`src/rtl/segment_swapchain.sv`:
```
// Double-buffered read-segment sequencer: takes a host switch request, waits for
// its trigger, flips the active segment and counts finite repetitions to STOP.
module segment_swapchain #(
    parameter int NumSegment = 2,
    parameter int IdxWidth   = 16
) (
    input  logic                  CLK,
    input  logic                  RST_N,
    input  logic                  UPDATE,
    input  logic                  REQ_SEGMENT,
    input  logic [15:0]           REP,
    input  logic [7:0]            TRANSITION_MODE,
    input  logic [63:0]           TRANSITION_VALUE,
    input  logic [63:0]           SYS_TIME,
    input  logic [3:0]            GPIO_IN,
    input  logic [NumSegment-1:0] STEP,
    input  logic [IdxWidth-1:0]   IDX_0,
    input  logic [IdxWidth-1:0]   IDX_1,
    output logic                  SEGMENT,
    output logic                  STOP,
    output logic                  BUSY
);

    localparam logic [7:0]  ModeSyncIdx  = 8'h00;
    localparam logic [7:0]  ModeSysTime  = 8'h01;
    localparam logic [7:0]  ModeGpio     = 8'h02;
    localparam logic [15:0] RepInfinite  = 16'hFFFF;

    typedef enum logic [2:0] {
        IDLE,
        WAIT_SYNC_IDX,
        WAIT_SYS_TIME,
        WAIT_GPIO,
        RUN_FINITE
    } state_t;

    state_t        state_q, state_d;
    logic          segment_q, segment_d;
    logic          stop_q, stop_d;
    logic          busy_q, busy_d;
    logic [16:0]   loop_cnt_q, loop_cnt_d;
    logic          req_q, req_d;
    logic [15:0]   rep_q, rep_d;
    logic [7:0]    mode_q, mode_d;
    logic [63:0]   value_q, value_d;
    logic [3:0]    gpio_prev_q;

    logic          req_idx_zero;
    logic          act_idx_zero;
    logic          trigger;
    logic          loop_event;

    assign req_idx_zero = ((req_q ? IDX_1 : IDX_0) == '0);
    assign act_idx_zero = ((segment_q ? IDX_1 : IDX_0) == '0);
    assign loop_event   = STEP[segment_q] && act_idx_zero;

    always_comb begin
        trigger = 1'b0;
        case (mode_q)
            ModeSyncIdx: trigger = STEP[req_q] && req_idx_zero;
            ModeSysTime: trigger = (SYS_TIME >= value_q);
            ModeGpio:    trigger = GPIO_IN[value_q[1:0]] && !gpio_prev_q[value_q[1:0]];
            default:     trigger = 1'b0;
        endcase
    end

    // A new request always takes priority over any trigger or loop event.
    always_comb begin
        state_d    = state_q;
        segment_d  = segment_q;
        stop_d     = stop_q;
        busy_d     = busy_q;
        loop_cnt_d = loop_cnt_q;
        req_d      = req_q;
        rep_d      = rep_q;
        mode_d     = mode_q;
        value_d    = value_q;

        if (UPDATE) begin
            req_d   = REQ_SEGMENT;
            rep_d   = REP;
            mode_d  = TRANSITION_MODE;
            value_d = TRANSITION_VALUE;
            if (REP == RepInfinite) begin
                segment_d = REQ_SEGMENT;
                stop_d    = 1'b0;
                busy_d    = 1'b0;
                state_d   = IDLE;
            end else begin
                case (TRANSITION_MODE)
                    ModeSyncIdx: state_d = WAIT_SYNC_IDX;
                    ModeSysTime: state_d = WAIT_SYS_TIME;
                    ModeGpio:    state_d = WAIT_GPIO;
                    default:     state_d = IDLE;
                endcase
                if (TRANSITION_MODE <= ModeGpio) begin
                    stop_d = 1'b0;
                    busy_d = 1'b1;
                end else begin
                    busy_d = 1'b0;
                end
            end
        end else begin
            case (state_q)
                WAIT_SYNC_IDX, WAIT_SYS_TIME, WAIT_GPIO: begin
                    if (trigger) begin
                        segment_d  = req_q;
                        busy_d     = 1'b0;
                        loop_cnt_d = '0;
                        state_d    = RUN_FINITE;
                    end
                end
                RUN_FINITE: begin
                    if (loop_event) begin
                        if (loop_cnt_q == {1'b0, rep_q}) begin
                            stop_d  = 1'b1;
                            state_d = IDLE;
                        end else begin
                            loop_cnt_d = loop_cnt_q + 17'd1;
                        end
                    end
                end
                default: ;
            endcase
        end
    end

    always_ff @(posedge CLK or negedge RST_N) begin
        if (!RST_N) begin
            state_q     <= IDLE;
            segment_q   <= 1'b0;
            stop_q      <= 1'b0;
            busy_q      <= 1'b0;
            loop_cnt_q  <= '0;
            req_q       <= 1'b0;
            rep_q       <= '0;
            mode_q      <= '0;
            value_q     <= '0;
            gpio_prev_q <= '0;
        end else begin
            state_q     <= state_d;
            segment_q   <= segment_d;
            stop_q      <= stop_d;
            busy_q      <= busy_d;
            loop_cnt_q  <= loop_cnt_d;
            req_q       <= req_d;
            rep_q       <= rep_d;
            mode_q      <= mode_d;
            value_q     <= value_d;
            gpio_prev_q <= GPIO_IN;
        end
    end

    assign SEGMENT = segment_q;
    assign STOP    = stop_q;
    assign BUSY    = busy_q;

endmodule

```
`config.mk`:
```
export PLATFORM = ihp-sg13g2
export DESIGN_NAME = segment_swapchain
export DESIGN_NICKNAME = d
export VERILOG_FILES = /design/src/rtl/segment_swapchain.sv
export SDC_FILE = /design/constraint.sdc
export NUM_CORES = 1
export LEC_CHECK = 0
export BUFFER_PORTS_ARGS = -buffer_cell sg13g2_buf_2
export CORE_AREA = 17 17 204 207
export DETAILED_ROUTE_END_ITERATION = 8
export DIE_AREA = 0 0 221 224
export PLACE_DENSITY = 0.56
export REMOVE_ABC_BUFFERS = 1
export SETUP_SLACK_MARGIN = 0.02
export SLEW_MARGIN = 20
export SYNTH_ARGS = -nofsm -noshare
export SYNTH_HDL_FRONTEND = slang
export SYNTH_SLANG_ARGS = --single-unit
export TNS_END_PERCENT = 100
```
`constraint.sdc`:
```
create_clock -name CLK -period 2.45 [get_ports CLK]
set_clock_uncertainty 0.05 [all_clocks]
set_input_delay 0.6125 -clock CLK [delete_from_list [all_inputs] [get_ports CLK]]
set_output_delay 0.6125 -clock CLK [all_outputs]
set_load 0.1 [all_outputs]
```
After elaboration in Yosys (flattened, before gate mapping)
Cells that the tools add are included.
{"block": "word_totals", "register_bits": 116, "in_bits": 194, "out_inout_bits": 3, "word_cells": 93}
{"block": "classes", "addsub": 1, "order_cmp": 5, "eq_ne": 18, "n_mux": 37, "bitwise": 1, "reduce_logical": 21}
{"op": "$ge A64 B64 Y1", "n": 1}
{"op": "$mux W17", "n": 3}
{"op": "$pmux W17 S2", "n": 1}
{"op": "$logic_not A16 Y1", "n": 2}
{"op": "$mux W16", "n": 2}
{"op": "$mux W1", "n": 21}
{"op": "$add A17 B1 Y17 const B", "n": 1}
{"op": "$eq A17 B16 Y1", "n": 1}
{"op": "$eq A16 B16 Y1 const B", "n": 1}
{"op": "$eq A8 B1 Y1 const B", "n": 2}
{"op": "$eq A8 B2 Y1 const B", "n": 2}
{"op": "$logic_not A8 Y1", "n": 2}
{"op": "$mux W3", "n": 4}
{"op": "$reduce_bool A2 Y1", "n": 6}
{"op": "$ne A3 B3 Y1 const B", "n": 3}
{"op": "$le A8 B2 Y1 const B", "n": 1}
{"op": "$reduce_and A4 Y1", "n": 2}
{"op": "$eq A3 B2 Y1 const B", "n": 2}
{"op": "$ne A2 B2 Y1 const B", "n": 3}
{"op": "$pmux W2 S3", "n": 1}
{"op": "$pmux W3 S2", "n": 1}
{"op": "$reduce_and A5 Y1", "n": 1}
{"op": "$bmux W1 S2", "n": 2}
{"op": "$lt A1 B2 Y1 const B", "n": 2}
{"op": "other kinds (14)", "n": 16}

Depth between registers and ports, before layout
Gate-level depths: netlist of run 1.
{"block": "logic_depth", "word_depth": 8, "depth_mapped": 12, "mapped_depth_nobuf": 9}

Worst setup path before layout of run 1
OpenSTA, ideal clock, no wires.
{"block": "synth_path", "path_kind": "in2reg", "start": "in SYS_TIME[63]", "end": "reg loop_cnt_q[6]", "setup_ns": 0.127, "t_arrival_ns": 1.885, "t_required_ns": 2.273, "path_slack_ns": 0.388, "cell_stages": 11, "path_buffers": 3, "path_cell_list": "xor2_1 nor4_2 nand4_1 nor4_2 and4_1 a221oi_1 buf_4 o21ai_1 buf_8 buf_16 a22oi_1"}
{"block": "synth_between", "elab_chain_len": 4}
{"element": "start, declared", "line": "14", "source": "input logic [63:0] SYS_TIME,"}
{"element": "$ge A64 B64 Y1", "line": "61", "source": "ModeSysTime: trigger = (SYS_TIME >= value_q);"}
{"element": "$pmux W1 S3", "line": "59", "source": "case (mode_q)"}
{"element": "$ne A2 B2 Y1 (no source line)"}
{"element": "$reduce_and A5 Y1 (no source line)"}
{"element": "end signal, assigned", "line": "145", "source": "loop_cnt_q <= loop_cnt_d;"}
{"element": "end, declared", "line": "41", "source": "logic [16:0] loop_cnt_q, loop_cnt_d;"}
Every way passes these cells.
A chain may end at the register's enable or synchronous reset.

Worst setup path in the final report of run 1
{"block": "layout_path", "start": "in IDX_0[15]", "end": "reg loop_cnt_q[10]"}
{"block": "layout_between", "elab_chain_len": 6, "word_cells_on_any_way": 10, "classes_between": "2 x eq/ne; 3 x mux; 5 x reduce/logical"}
{"element": "start, declared", "line": "17", "source": "input logic [IdxWidth-1:0] IDX_0,"}
{"element": "$mux W16", "line": "53", "source": "assign req_idx_zero = ((req_q ? IDX_1 : IDX_0) == '0);"}
{"element": "$logic_not A16 Y1", "line": "53"}
{"element": "$logic_and A1 B1 Y1", "line": "60", "source": "ModeSyncIdx: trigger = STEP[req_q] && req_idx_zero;"}
{"element": "$pmux W1 S3", "line": "59"}
{"element": "$ne A2 B2 Y1 (no source line)"}
{"element": "$reduce_and A5 Y1 (no source line) *"}
Every way passes the cells marked *; elsewhere a longest branch is shown, timed or not.

==> results of run 1 <==
==> power by group <==
group          internal (W)  switching [W]
combinational      0.000282       0.000238
clock               0.00195       0.000764
sequential          0.00267      0.0000714
==> sequential cells by signal (all words and copies together) (netlist names) <==
name and flops:
BUSY 1, SEGMENT 1, STOP 1, gpio_prev_q 4
loop_cnt_q 17, mode_q 8, rep_q 16, req_q 1
state_q 3, value_q 64
==> Yosys cell counts <==
master | instances | share of area [%]
xor2_1 | 28 | 3.4
nand3_1 | 14 | 1.1
and2_1 | 8 | 0.61
buf_16 | 1 | 0.38
inv_1 | 64 | 2.9
mux4_1 | 1 | 0.32
nor2b_1 | 38 | 2.9
nor2_1 | 27 | 1.6
or4_1 | 6 | 0.73
nand4_1 | 23 | 2.1
buf_8 | 1 | 0.20
mux2_1 | 73 | 11
a221oi_1 | 14 | 1.7
and3_1 | 2 | 0.21
buf_4 | 3 | 0.36
a21oi_2 | 4 | 0.48
a21o_1 | 7 | 0.74
nor4_1 | 19 | 1.7
and4_1 | 2 | 0.24
or2_1 | 12 | 0.91
a22oi_1 | 17 | 1.5
xnor2_1 | 6 | 0.73
nand3b_1 | 2 | 0.21
buf_2 | 3 | 0.23
nand2_1 | 43 | 2.6
nor4_2 | 4 | 0.73
dfrbpq_1 | 116 | 47
nor3_1 | 18 | 1.4
nor3_2 | 1 | 0.14
dlygate4sd1_1 | 1 | 0.12
nand2b_1 | 43 | 3.3
a21oi_1 | 31 | 2.3
and3_2 | 1 | 0.11
buf_1 | 15 | 0.91
o21ai_1 | 61 | 4.6
or3_1 | 1 | 0.11
==> critical path, stage by stage <==
cell      delay (ns)
buf_2           0.06
or4_1           0.20
nor4_1          0.30
and2_1          0.20
a221oi_1        0.10
mux2_1          0.14
o21ai_1         0.09
a221oi_1        0.09
o21ai_1         0.14
buf_2           0.14
buf_8           0.10
o21ai_1         0.06
==> layout make-up <==
type                    count  area (um2)
multi-input cells         506        5690
clock buffers              49        1500
repair buffers            244        2170
clock inverters            12        65.3
fillers                  2126       19100
inverters                  64         348
flip-flops and latches    116        5680
==> metrics by stage <==
stage / hold slack [ns] / total power, W / instances / setup slack [ns] / area (um2)
finish: 0.259 / 0.00597 / 991 / 0.420 / 15500
global route: 0.272 / 0.00617 / 991 / 0.302 / 15500
CTS: 0.268 / 0.00600 / 991 / 0.466 / 15500
detailed placement: 0.261 / 0.00328 / 930 / 0.0860 / 13900
global placement: 0.255 / 0.00327 / 930 / 0.147 / 13900
floorplan: 0.232 / 0.00302 / 686 / 0.0571 / 11700
==> final timing paths <==
check,end
worst max-delay path,loop_cnt_q[10]$_DFFE_PN0P_
worst min-delay path,value_q[7]$_DFFE_PN0P_
worst max register to register,loop_cnt_q[10]$_DFFE_PN0P_
worst min register to register,value_q[7]$_DFFE_PN0P_
max in group asynchronous,value_q[35]$_DFFE_PN0P_
min in group asynchronous,rep_q[1]$_DFFE_PN0P_
==> logic make-up (layout without fill, tap and decap cells) <==
kind of cell           count (synthesis)  in the layout
AND/OR/NAND/NOR                      264            264
AO/OA/AOI/OAI                        134            134
flip-flops                           116            116
buffers and inverters                 88            369
multiplexers                          74             74
XOR/XNOR                              34             34
==> per-layer routing <==
layer	up-vias	GRT usage, %	part of all wire (%)
Metal5	-	0	0
Metal1	3139	-	-
Metal3	65	13.0	45
Metal4	0	0.00864	1.2
Metal2	2616	18.3	54
==> impl_metrics.prom, run 1 <==
# TYPE chip_impl_metric gauge
chip_impl_info{name="failed_checks",value="max-fanout violations"} 1
chip_impl_metric{name="reg2reg_setup_slack",unit="ns"} 0.56
chip_impl_metric{name="timing.final.crit_share",unit="%"} 82.8
chip_impl_metric{name="synth_mux_area_share",unit="%"} 11.4
chip_impl_metric{name="power.leakage",unit="nW"} 1290
chip_impl_metric{name="grt_antenna_before_repair",unit=""} 0
chip_impl_metric{name="cp.required",unit="ns"} 2.64
chip_impl_metric{name="synthXorXnorAreaFrac",unit="%"} 4.12
chip_impl_metric{name="rows",unit=""} 49
chip_impl_metric{name="diodes",unit=""} 0
chip_impl_metric{name="residual_drc_count",unit=""} 0
chip_impl_metric{name="final-hold-violation-count",unit=""} 0
chip_impl_metric{name="finalCoreUtilization",unit="%"} 44.7
chip_impl_metric{name="via_count_of_the_first_global_routing_pass",unit=""} 6358
chip_impl_metric{name="detailroute.wirelength.metal3",unit="mm"} 12.8
chip_impl_metric{name="report.final.setup_viol",unit=""} 0
chip_impl_info{name="worst_hold_startpoint",value="value_q[7]$_DFFE_PN0P_"} 1
chip_impl_info{name="run_status",value="finished, violations left"} 1
chip_impl_metric{name="synth.distinct_cells",unit=""} 36
chip_impl_metric{name="floorplan_core_area",unit="um2"} 34600
chip_impl_metric{name="worst_r2r_path_depth",unit=""} 11
chip_impl_info{name="critical_path.startpoint",value="IDX_0[15]"} 1
chip_impl_info{name="cts_tree",value="built"} 1
chip_impl_info{name="timing.hold.worst.class",value="reg -> reg"} 1
chip_impl_metric{name="power_density_over_the_cells",unit="nW/um2"} 386
chip_impl_metric{name="clk_pin_slew",unit="ns"} 0.02
chip_impl_metric{name="drive_gt1_share",unit="%"} 26.4
chip_impl_info{name="layout.cells.most_common",value="buf_2"} 1
chip_impl_metric{name="route.detailed.vias_per_inst",unit=""} 5.87
chip_impl_metric{name="detailed_place_hpwl",unit="mm"} 23.3
chip_impl_metric{name="dr_iter_0_viols",unit=""} 283
chip_impl_metric{name="worst-endpoint-arrival",unit="ns"} 2.22
chip_impl_info{name="end_kind",value="flop"} 1
chip_impl_metric{name="fin_tns_setup",unit="ns"} 0
chip_impl_metric{name="cts_hold_repair.buffers",unit=""} 0
chip_impl_metric{name="max_fanout_violation_count",unit=""} 1
chip_impl_metric{name="dr_total_vias",unit=""} 5820
chip_impl_metric{name="wl_metal2",unit="mm"} 15.5
chip_impl_metric{name="post-cts-setup-buffers",unit=""} 0
chip_impl_metric{name="timing_max_transition_violations_final",unit=""} 0
chip_impl_info{name="worstReg2RegStart",value="value_q[0]$_DFFE_PN0P_"} 1
chip_impl_metric{name="post_cts_resized",unit=""} 0
chip_impl_metric{name="max-slew-margin-rel",unit="%"} 83.4
chip_impl_metric{name="worst_pin_slew",unit="ns"} 0.416
chip_impl_metric{name="die_h",unit="um"} 224
chip_impl_info{name="most-common-layout-cells",value="buf_2, dfrbpq_1, inv_1"} 1
chip_impl_metric{name="numCtsBuffers",unit=""} 49
chip_impl_metric{name="timing.critical_path.fanout_max",unit=""} 7
chip_impl_metric{name="synth.yosys.warnings",unit=""} 1
chip_impl_metric{name="floorplan.die_area",unit="um2"} 49500
chip_impl_metric{name="place.gp.congestion",unit=""} 0.526
chip_impl_metric{name="synth_compound_gate_area_share",unit="%"} 11.4
chip_impl_metric{name="worst_skew_pair.late_latency",unit="ns"} 0.36
chip_impl_metric{name="syn_inst",unit=""} 710
chip_impl_metric{name="htree_levels",unit=""} 5
chip_impl_metric{name="dr_wl_metal4",unit="um"} 355
chip_impl_info{name="worst_setup_path_start_kind",value="primary input"} 1
chip_impl_metric{name="die_width",unit="um"} 221
chip_impl_metric{name="worst_ir_drop_vdd",unit="uV"} 6680
chip_impl_info{name="worst-setup-path-type",value="in -> reg"} 1
chip_impl_metric{name="syn_area_per_cell",unit="um2"} 16.9
chip_impl_metric{name="synth-simple-area-share",unit="%"} 20.6
chip_impl_metric{name="drt.antenna.violating_nets",unit=""} 0
chip_impl_metric{name="tritoncts_num_sinks",unit=""} 116
chip_impl_metric{name="groute.usage.overall",unit="%"} 7.71
chip_impl_info{name="synth_comb_area_leader",value="simple AND/OR/NAND/NOR gates"} 1
chip_impl_metric{name="grt_first_pass_wirelength",unit="mm"} 44.0
chip_impl_metric{name="grt_overflow_total",unit=""} 0
chip_impl_metric{name="starting_density",unit="%"} 34.7
chip_impl_metric{name="area.growth.synth_to_final",unit="%"} 29.0
chip_impl_metric{name="synth_seq_area_share",unit="%"} 47.4
chip_impl_metric{name="post_synthesis_sequential_element_count",unit=""} 116
chip_impl_metric{name="syn-cell-area",unit="um2"} 12000
chip_impl_metric{name="routed_wire_length_per_instance",unit="um"} 28.8
chip_impl_metric{name="drv.max_cap_violation_count",unit=""} 0
chip_impl_info{name="cts_root_buffer",value="buf_8"} 1
chip_impl_metric{name="fmax",unit="MHz"} 493
chip_impl_metric{name="grt_max_degree",unit=""} 17
chip_impl_metric{name="timing.hold.worst_path_depth",unit=""} 2
chip_impl_metric{name="placement.io_buffers",unit=""} 196
chip_impl_metric{name="post_route_wl",unit="mm"} 28.6
chip_impl_info{name="rsz0062_at_grt",value="no"} 1
chip_impl_metric{name="design.portCount",unit=""} 197
chip_impl_metric{name="firstDrtPassIters",unit=""} 5
chip_impl_metric{name="ctsLongestPathBuffers",unit=""} 3
chip_impl_metric{name="layout_nets",unit=""} 1175
chip_impl_metric{name="timing.final.crit_period",unit="ns"} 2.03
chip_impl_metric{name="nWellTaps",unit=""} 0
No activity file was read; power rests on OpenSTA's default activity.
==> run 2, diff against run 1 <==
==> constraint.sdc (replaced) <==
create_clock -name CLK -period 2.1 [get_ports CLK]
set_clock_uncertainty 0.05 [all_clocks]
set_input_delay 0.525 -clock CLK [delete_from_list [all_inputs] [get_ports CLK]]
set_output_delay 0.525 -clock CLK [all_outputs]
set_load 0.1 [all_outputs]
==> run 2 against run 1 <==
Against the previous run: the run still ends with max-fanout violations unresolved; flip-flop and latch count unchanged; sequential share of layout area down 0.17 points; highest routed layer is now Metal5; clock power up 16%.
==> impl_metrics.prom, run 2 (synthesis results as in run 1) <==
# TYPE chip_impl_metric gauge
chip_impl_info{name="end_kind",value="flop"} 1
chip_impl_metric{name="die_h",unit="um"} 224
chip_impl_metric{name="timing.hold.ws",unit="ns"} 0.210
chip_impl_metric{name="max-slew-margin-rel",unit="%"} 83.5
chip_impl_metric{name="grt_overflow_total",unit=""} 0
chip_impl_metric{name="largest_register_ffs",unit=""} 64
chip_impl_metric{name="floorplan.die_area",unit="um2"} 49500
chip_impl_metric{name="clk_pin_slew",unit="ns"} 0.02
chip_impl_info{name="worstReg2RegEnd",value="loop_cnt_q[1]$_DFFE_PN0P_"} 1
chip_impl_metric{name="finalCoreUtilization",unit="%"} 44.9
chip_impl_info{name="worst_setup_path_start_kind",value="primary input"} 1
chip_impl_metric{name="wl_metal2",unit="mm"} 15.0
chip_impl_metric{name="report.final.setup_viol",unit=""} 0
chip_impl_metric{name="groute.usage.overall",unit="%"} 7.45
chip_impl_metric{name="worst_skew_pair.late_latency",unit="ns"} 0.37
chip_impl_metric{name="routed_wire_length_per_instance",unit="um"} 28.1
chip_impl_metric{name="total_of_fill_cells_in_the_finished_design",unit=""} 2099
chip_impl_metric{name="post_route_wl",unit="mm"} 28.1
chip_impl_metric{name="drt.antenna.violating_nets",unit=""} 0
chip_impl_info{name="failed_checks",value="max-fanout violations"} 1
chip_impl_metric{name="layout_nets",unit=""} 1183
chip_impl_metric{name="floorplan_core_area",unit="um2"} 34600
chip_impl_info{name="top_layer",value="Metal5"} 1
chip_impl_metric{name="post-cts-setup-buffers",unit=""} 0
chip_impl_metric{name="dr_total_vias",unit=""} 5841
chip_impl_metric{name="timing.final.crit_period",unit="ns"} 1.89
chip_impl_info{name="layout_top_registers",value="value_q (64), loop_cnt_q (17), rep_q (16)"} 1
chip_impl_metric{name="die_width",unit="um"} 221
chip_impl_metric{name="power_density_over_the_cells",unit="nW/um2"} 448
chip_impl_metric{name="ctsLongestPathBuffers",unit=""} 3
chip_impl_metric{name="worst_pin_slew",unit="ns"} 0.414
chip_impl_metric{name="cts_hold_repair.buffers",unit=""} 0
chip_impl_metric{name="detailed_place_hpwl",unit="mm"} 23.1
chip_impl_metric{name="reg2reg_setup_slack",unit="ns"} 0.26
chip_impl_info{name="cts_tree",value="built"} 1
chip_impl_metric{name="grt_first_pass_wirelength",unit="mm"} 42.5
chip_impl_metric{name="timing.final.crit_share",unit="%"} 90.2
chip_impl_info{name="cts_root_buffer",value="buf_8"} 1
chip_impl_info{name="worst-setup-path-type",value="in -> reg"} 1
chip_impl_metric{name="timing_max_transition_violations_final",unit=""} 0
chip_impl_metric{name="tritoncts_num_sinks",unit=""} 116
chip_impl_metric{name="htree_levels",unit=""} 5
chip_impl_metric{name="post_cts_resized",unit=""} 0
chip_impl_info{name="timing.hold.worst.class",value="in -> reg"} 1
chip_impl_info{name="largest_register",value="value_q"} 1
chip_impl_metric{name="max_fanout_violation_count",unit=""} 1
chip_impl_metric{name="grt_max_degree",unit=""} 17
chip_impl_metric{name="fin_tns_setup",unit="ns"} 0
chip_impl_metric{name="route.detailed.vias_per_inst",unit=""} 5.85
chip_impl_metric{name="nWellTaps",unit=""} 0
chip_impl_metric{name="placement.io_buffers",unit=""} 196
chip_impl_metric{name="final-hold-violation-count",unit=""} 0
chip_impl_metric{name="via_count_of_the_first_global_routing_pass",unit=""} 6359
chip_impl_info{name="hold_end",value="gpio_prev_q[2]$_DFF_PN0_"} 1
chip_impl_metric{name="timing.hold.worst_path_depth",unit=""} 1
chip_impl_metric{name="firstDrtPassIters",unit=""} 4
chip_impl_metric{name="design.portCount",unit=""} 197
chip_impl_metric{name="drive_gt1_share",unit="%"} 26.4
chip_impl_info{name="worst_hold_startpoint",value="GPIO_IN[2]"} 1
chip_impl_metric{name="dpl_worst_slack",unit="ns"} -0.210
chip_impl_metric{name="final_critical_path_setup_slack",unit="ns"} 0.205
chip_impl_metric{name="power.leakage",unit="nW"} 1290
chip_impl_metric{name="dr_iter_0_viols",unit=""} 270
chip_impl_metric{name="numCtsBuffers",unit=""} 49
chip_impl_metric{name="diodes",unit=""} 0
chip_impl_metric{name="timing.critical_path.fanout_max",unit=""} 8
chip_impl_info{name="worstReg2RegStart",value="value_q[63]$_DFFE_PN0P_"} 1
chip_impl_metric{name="rows",unit=""} 49
chip_impl_metric{name="cp.required",unit="ns"} 2.29
chip_impl_metric{name="place.gp.congestion",unit=""} 0.525
chip_impl_metric{name="drv.max_cap_violation_count",unit=""} 0
chip_impl_info{name="rsz0062_at_grt",value="no"} 1
chip_impl_metric{name="grt_antenna_before_repair",unit=""} 0
chip_impl_metric{name="area.growth.synth_to_final",unit="%"} 29.6
chip_impl_info{name="run_status",value="finished, violations left"} 1
chip_impl_metric{name="worst_ir_drop_vdd",unit="uV"} 5070
chip_impl_metric{name="placement.cell_area",unit="um2"} 14000
chip_impl_metric{name="starting_density",unit="%"} 34.7
chip_impl_metric{name="detailroute.wirelength.metal3",unit="mm"} 12.9
chip_impl_metric{name="worst_r2r_path_depth",unit=""} 10
chip_impl_metric{name="dr_wl_metal4",unit="um"} 145
chip_impl_metric{name="worst-endpoint-arrival",unit="ns"} 2.08
chip_impl_metric{name="fmax",unit="MHz"} 528
chip_impl_info{name="layout.cells.most_common",value="buf_2"} 1
chip_impl_metric{name="final_area",unit="um2"} 15500
chip_impl_metric{name="residual_drc_count",unit=""} 0
chip_impl_info{name="most-common-layout-cells",value="buf_2, dfrbpq_1, inv_1"} 1
## run 2: power breakdown
part | switching (W) | internal [W]
sequential | 0.0000826 | 0.00311
combinational | 0.000275 | 0.000331
clock | 0.000884 | 0.00227
## run 2: layer usage
layer   GRT usage [%]  vias to the layer above
Metal2           17.5                     2637
Metal4              0                        2
Metal3           12.7                       42
Metal1              -                     3160
Metal5              0                        -
## run 2: critical path, stage by stage
cell and delay, ns:
buf_2 0.07, xor2_1 0.11, nor4_2 0.17, nand4_1 0.20, nor4_2 0.25, and4_1 0.24
a221oi_1 0.12, o21ai_1 0.13, buf_2 0.13, buf_8 0.10, o21ai_1 0.06
## run 2: worst max-delay path by stage
stage | slack [ns] | endpoint | cells past startpoint | startpoint
floorplan | -0.21 | loop_cnt_q[11]$_DFFE_PN0P_ | 8 | SYS_TIME[63]
global placement | -0.20 | loop_cnt_q[0]$_DFFE_PN0P_ | 11 | SYS_TIME[63]
detailed placement | -0.21 | loop_cnt_q[13]$_DFFE_PN0P_ | 11 | SYS_TIME[63]
CTS | 0.17 | loop_cnt_q[1]$_DFFE_PN0P_ | 11 | SYS_TIME[63]
global route | 0.03 | loop_cnt_q[1]$_DFFE_PN0P_ | 11 | value_q[0]$_DFFE_PN0P_
finish | 0.21 | loop_cnt_q[1]$_DFFE_PN0P_ | 11 | SYS_TIME[63]
## run 2: layout make-up
class	instances	area, um2	area share [%]
Timing Repair Buffer	252	2240	14.4
Clock inverter	12	65.3	0.420
Sequential cell	116	5680	36.6
Clock buffer	49	1500	9.68
Inverter	64	348	2.24
Multi-Input combinational cell	506	5690	36.7
## run 2: through the flow
step,power [W],std cells
floorplan,0.00353,686
global placement,0.00382,938
detailed placement,0.00382,938
CTS,0.00699,999
global route,0.00719,999
finish,0.00695,999
==> run 3, diff against run 2 <==
--- a/config.mk
+++ b/config.mk
@@ -6,10 +6,10 @@
 export NUM_CORES = 1
 export LEC_CHECK = 0
 export BUFFER_PORTS_ARGS = -buffer_cell sg13g2_buf_2
-export CORE_AREA = 17 17 204 207
+export CORE_AREA = 17 17 167 170
 export DETAILED_ROUTE_END_ITERATION = 8
-export DIE_AREA = 0 0 221 224
-export PLACE_DENSITY = 0.56
+export DIE_AREA = 0 0 184 187
+export PLACE_DENSITY = 0.82
 export REMOVE_ABC_BUFFERS = 1
 export SETUP_SLACK_MARGIN = 0.02
 export SLEW_MARGIN = 20
==> constraint.sdc (replaced) <==
create_clock -name CLK -period 2.1 [get_ports CLK]
set_clock_uncertainty 0.05 [all_clocks]
set_input_delay 0.21 -clock CLK [delete_from_list [all_inputs] [get_ports CLK]]
set_output_delay 0.21 -clock CLK [all_outputs]
set_load 0.1 [all_outputs]
==> run 3 against run 2 <==
Against the previous run: the flow still finishes with violations (max-fanout violations); critical endpoint is now loop_cnt_q[11]$_DFFE_PN0P_; largest power group unchanged; flip-flop and latch count unchanged; first-iteration DRC count increased by 110%; total power increased by 2.3%; non-clock buffer count increased by 80; clock-buffer cell count unchanged.
==> impl_metrics.prom, run 3 (synthesis results as in run 1) <==
# TYPE chip_impl_metric gauge
chip_impl_info{name="run_status",value="finished, violations left"} 1
chip_impl_info{name="failed_checks",value="max-fanout violations"} 1
chip_impl_info{name="largest_register",value="value_q"} 1
chip_impl_info{name="layout_top_registers",value="value_q (64), loop_cnt_q (17), rep_q (16)"} 1
chip_impl_metric{name="grt_first_pass_wirelength",unit="mm"} 48.7
chip_impl_metric{name="timing.final.crit_share",unit="%"} 90.3
chip_impl_metric{name="largest_register_ffs",unit=""} 64
chip_impl_metric{name="placement.io_buffers",unit=""} 196
chip_impl_metric{name="final-hold-violation-count",unit=""} 0
chip_impl_info{name="most-common-layout-cells",value="buf_2, dfrbpq_1, dlygate4sd3_1"} 1
chip_impl_metric{name="post_cts_resized",unit=""} 0
chip_impl_info{name="rsz0062_at_grt",value="no"} 1
chip_impl_metric{name="worst_r2r_path_depth",unit=""} 10
chip_impl_metric{name="fmax",unit="MHz"} 527
chip_impl_metric{name="layout_nets",unit=""} 1263
chip_impl_metric{name="final_critical_path_setup_slack",unit="ns"} 0.203
chip_impl_metric{name="diodes",unit=""} 0
chip_impl_metric{name="ctsLongestPathBuffers",unit=""} 3
chip_impl_metric{name="power.leakage",unit="nW"} 493
chip_impl_metric{name="design.portCount",unit=""} 197
chip_impl_metric{name="worst_ir_drop_vdd",unit="uV"} 8330
chip_impl_info{name="worst_setup_path_start_kind",value="flop"} 1
chip_impl_metric{name="firstDrtPassIters",unit=""} 5
chip_impl_metric{name="floorplan_core_area",unit="um2"} 22000
chip_impl_metric{name="max-slew-margin-rel",unit="%"} 86.3
chip_impl_metric{name="tritoncts_num_sinks",unit=""} 116
chip_impl_metric{name="numPlacedInstances",unit=""} 928
chip_impl_metric{name="drive_gt1_share",unit="%"} 24.0
chip_impl_info{name="cts_tree",value="built"} 1
chip_impl_metric{name="residual_drc_count",unit=""} 0
chip_impl_metric{name="worst_pin_slew",unit="ns"} 0.344
chip_impl_metric{name="floorplan.die_area",unit="um2"} 34400
chip_impl_metric{name="cp.required",unit="ns"} 2.29
chip_impl_info{name="worst-setup-path-type",value="reg -> reg"} 1
chip_impl_metric{name="post_route_wl",unit="mm"} 32.1
chip_impl_metric{name="timing.critical_path.fanout_max",unit=""} 6
chip_impl_metric{name="worst-endpoint-arrival",unit="ns"} 2.08
chip_impl_metric{name="power_density_over_the_cells",unit="nW/um2"} 422
chip_impl_metric{name="grt_max_degree",unit=""} 17
chip_impl_metric{name="grt_antenna_before_repair",unit=""} 0
chip_impl_info{name="cts_root_buffer",value="buf_8"} 1
chip_impl_metric{name="starting_density",unit="%"} 54.5
chip_impl_metric{name="report.final.setup_viol",unit=""} 0
chip_impl_info{name="layout.cells.most_common",value="buf_2"} 1
chip_impl_metric{name="die_width",unit="um"} 184
chip_impl_metric{name="dr_iter_0_viols",unit=""} 557
chip_impl_metric{name="timing.final.crit_period",unit="ns"} 1.90
chip_impl_metric{name="rows",unit=""} 39
chip_impl_metric{name="nWellTaps",unit=""} 0
chip_impl_metric{name="max_fanout_violation_count",unit=""} 1
chip_impl_metric{name="drt.antenna.violating_nets",unit=""} 0
chip_impl_metric{name="dr_total_vias",unit=""} 6809
chip_impl_metric{name="timing_max_transition_violations_final",unit=""} 0
chip_impl_metric{name="dpl_worst_slack",unit="ns"} 0.0370
chip_impl_metric{name="detailed_place_hpwl",unit="mm"} 21.2
chip_impl_metric{name="numCtsBuffers",unit=""} 49
chip_impl_metric{name="grt_overflow_total",unit=""} 0
chip_impl_metric{name="area.growth.synth_to_final",unit="%"} 40.7
chip_impl_metric{name="stdcell_count",unit=""} 1079
chip_impl_metric{name="timing.hold.worst_path_depth",unit=""} 2
chip_impl_metric{name="fin_tns_setup",unit="ns"} 0
chip_impl_metric{name="htree_levels",unit=""} 5
chip_impl_info{name="timing.hold.worst.class",value="in -> reg"} 1
chip_impl_metric{name="worst_skew_pair.late_latency",unit="ns"} 0.37
chip_impl_metric{name="route.detailed.vias_per_inst",unit=""} 6.31
chip_impl_metric{name="clk_pin_slew",unit="ns"} 0.02
chip_impl_info{name="end_kind",value="flop"} 1
chip_impl_metric{name="timing.hold.ws",unit="ns"} 0.0141
chip_impl_metric{name="via_count_of_the_first_global_routing_pass",unit=""} 6823
chip_impl_metric{name="groute.usage.overall",unit="%"} 12.5
chip_impl_metric{name="drv.max_cap_violation_count",unit=""} 0
chip_impl_metric{name="routed_wire_length_per_instance",unit="um"} 29.7
chip_impl_metric{name="die_h",unit="um"} 187
chip_impl_metric{name="place.gp.congestion",unit=""} 0.559
run 3: cell types whose count changed in the layout (fill, tap and decap cells not counted):
| cell | change |
|---|---|
| buf_2 | -1 |
| buf_4 | -2 |
| buf_8 | -2 |
| buf_1 | -3 |
| dlygate4sd3_1 | +88 |
run 3: power breakdown:
group | switching, W | internal (W)
Clock | 0.000910 | 0.00227
Sequential | 0.0000919 | 0.00311
Combinational | 0.000318 | 0.000416
run 3: metrics by stage:
stage / util (%) / total power (W) / cell area, um2
final: 76.6 / 0.00712 / 16900
after global routing: 76.6 / 0.00731 / 16900
after CTS: 76.4 / 0.00708 / 16800
after detailed placement: 62.9 / 0.00381 / 13800
after global placement: 62.9 / 0.00379 / 13800
after floorplan: - / 0.00353 / 11700
run 3: what timing repair did:
item	4_1_cts	5_1_grt
endpoints found under the setup margin	0	13
endpoints found under the hold margin	86	2
hold buffers	86	2
setup buffers	0	2
run 3: final cells by class:
cell class / instances / area [um2]
multi-input combinational: 506 / 5690
sequential: 116 / 5680
fill: 823 / 5140
timing repair buffer: 332 / 3570
clock buffer: 49 / 1500
inverter: 64 / 348
clock inverter: 12 / 65.3
run 3: critical path, stage by stage, from the launching register on:
cell      delay, ns
dfrbpq_1       0.18
xor2_1         0.11
nor4_2         0.20
nand4_1        0.16
buf_2          0.12
nor4_2         0.17
and4_1         0.21
a221oi_1       0.11
o21ai_1        0.17
buf_1          0.20
a21oi_2        0.08
run 3: metal layers:
| layer | vias up | part of all wire, % | GRT usage (%) | wire [um] |
|---|---|---|---|---|
| Metal5 | - | 0.022 | 0 | 7 |
| Metal4 | 4 | 6.7 | 1.18 | 2140 |
| Metal3 | 285 | 38 | 16.6 | 12200 |
| Metal2 | 3202 | 55 | 34.7 | 17800 |
| Metal1 | 3318 | - | - | - |
run 3: path summary, 6_finish.rpt:
path                                    startpoint                    endpoint  slack (ns)
max                        value_q[63]$_DFFE_PN0P_  loop_cnt_q[11]$_DFFE_PN0P_        0.20
min                             TRANSITION_MODE[5]       mode_q[5]$_DFFE_PN0P_        0.01
max reg2reg                value_q[63]$_DFFE_PN0P_  loop_cnt_q[11]$_DFFE_PN0P_        0.20
min reg2reg                value_q[35]$_DFFE_PN0P_     value_q[35]$_DFFE_PN0P_        0.26
max in group asynchronous                    RST_N   loop_cnt_q[3]$_DFFE_PN0P_        1.35
min in group asynchronous                    RST_N        rep_q[6]$_DFFE_PN0P_        0.20
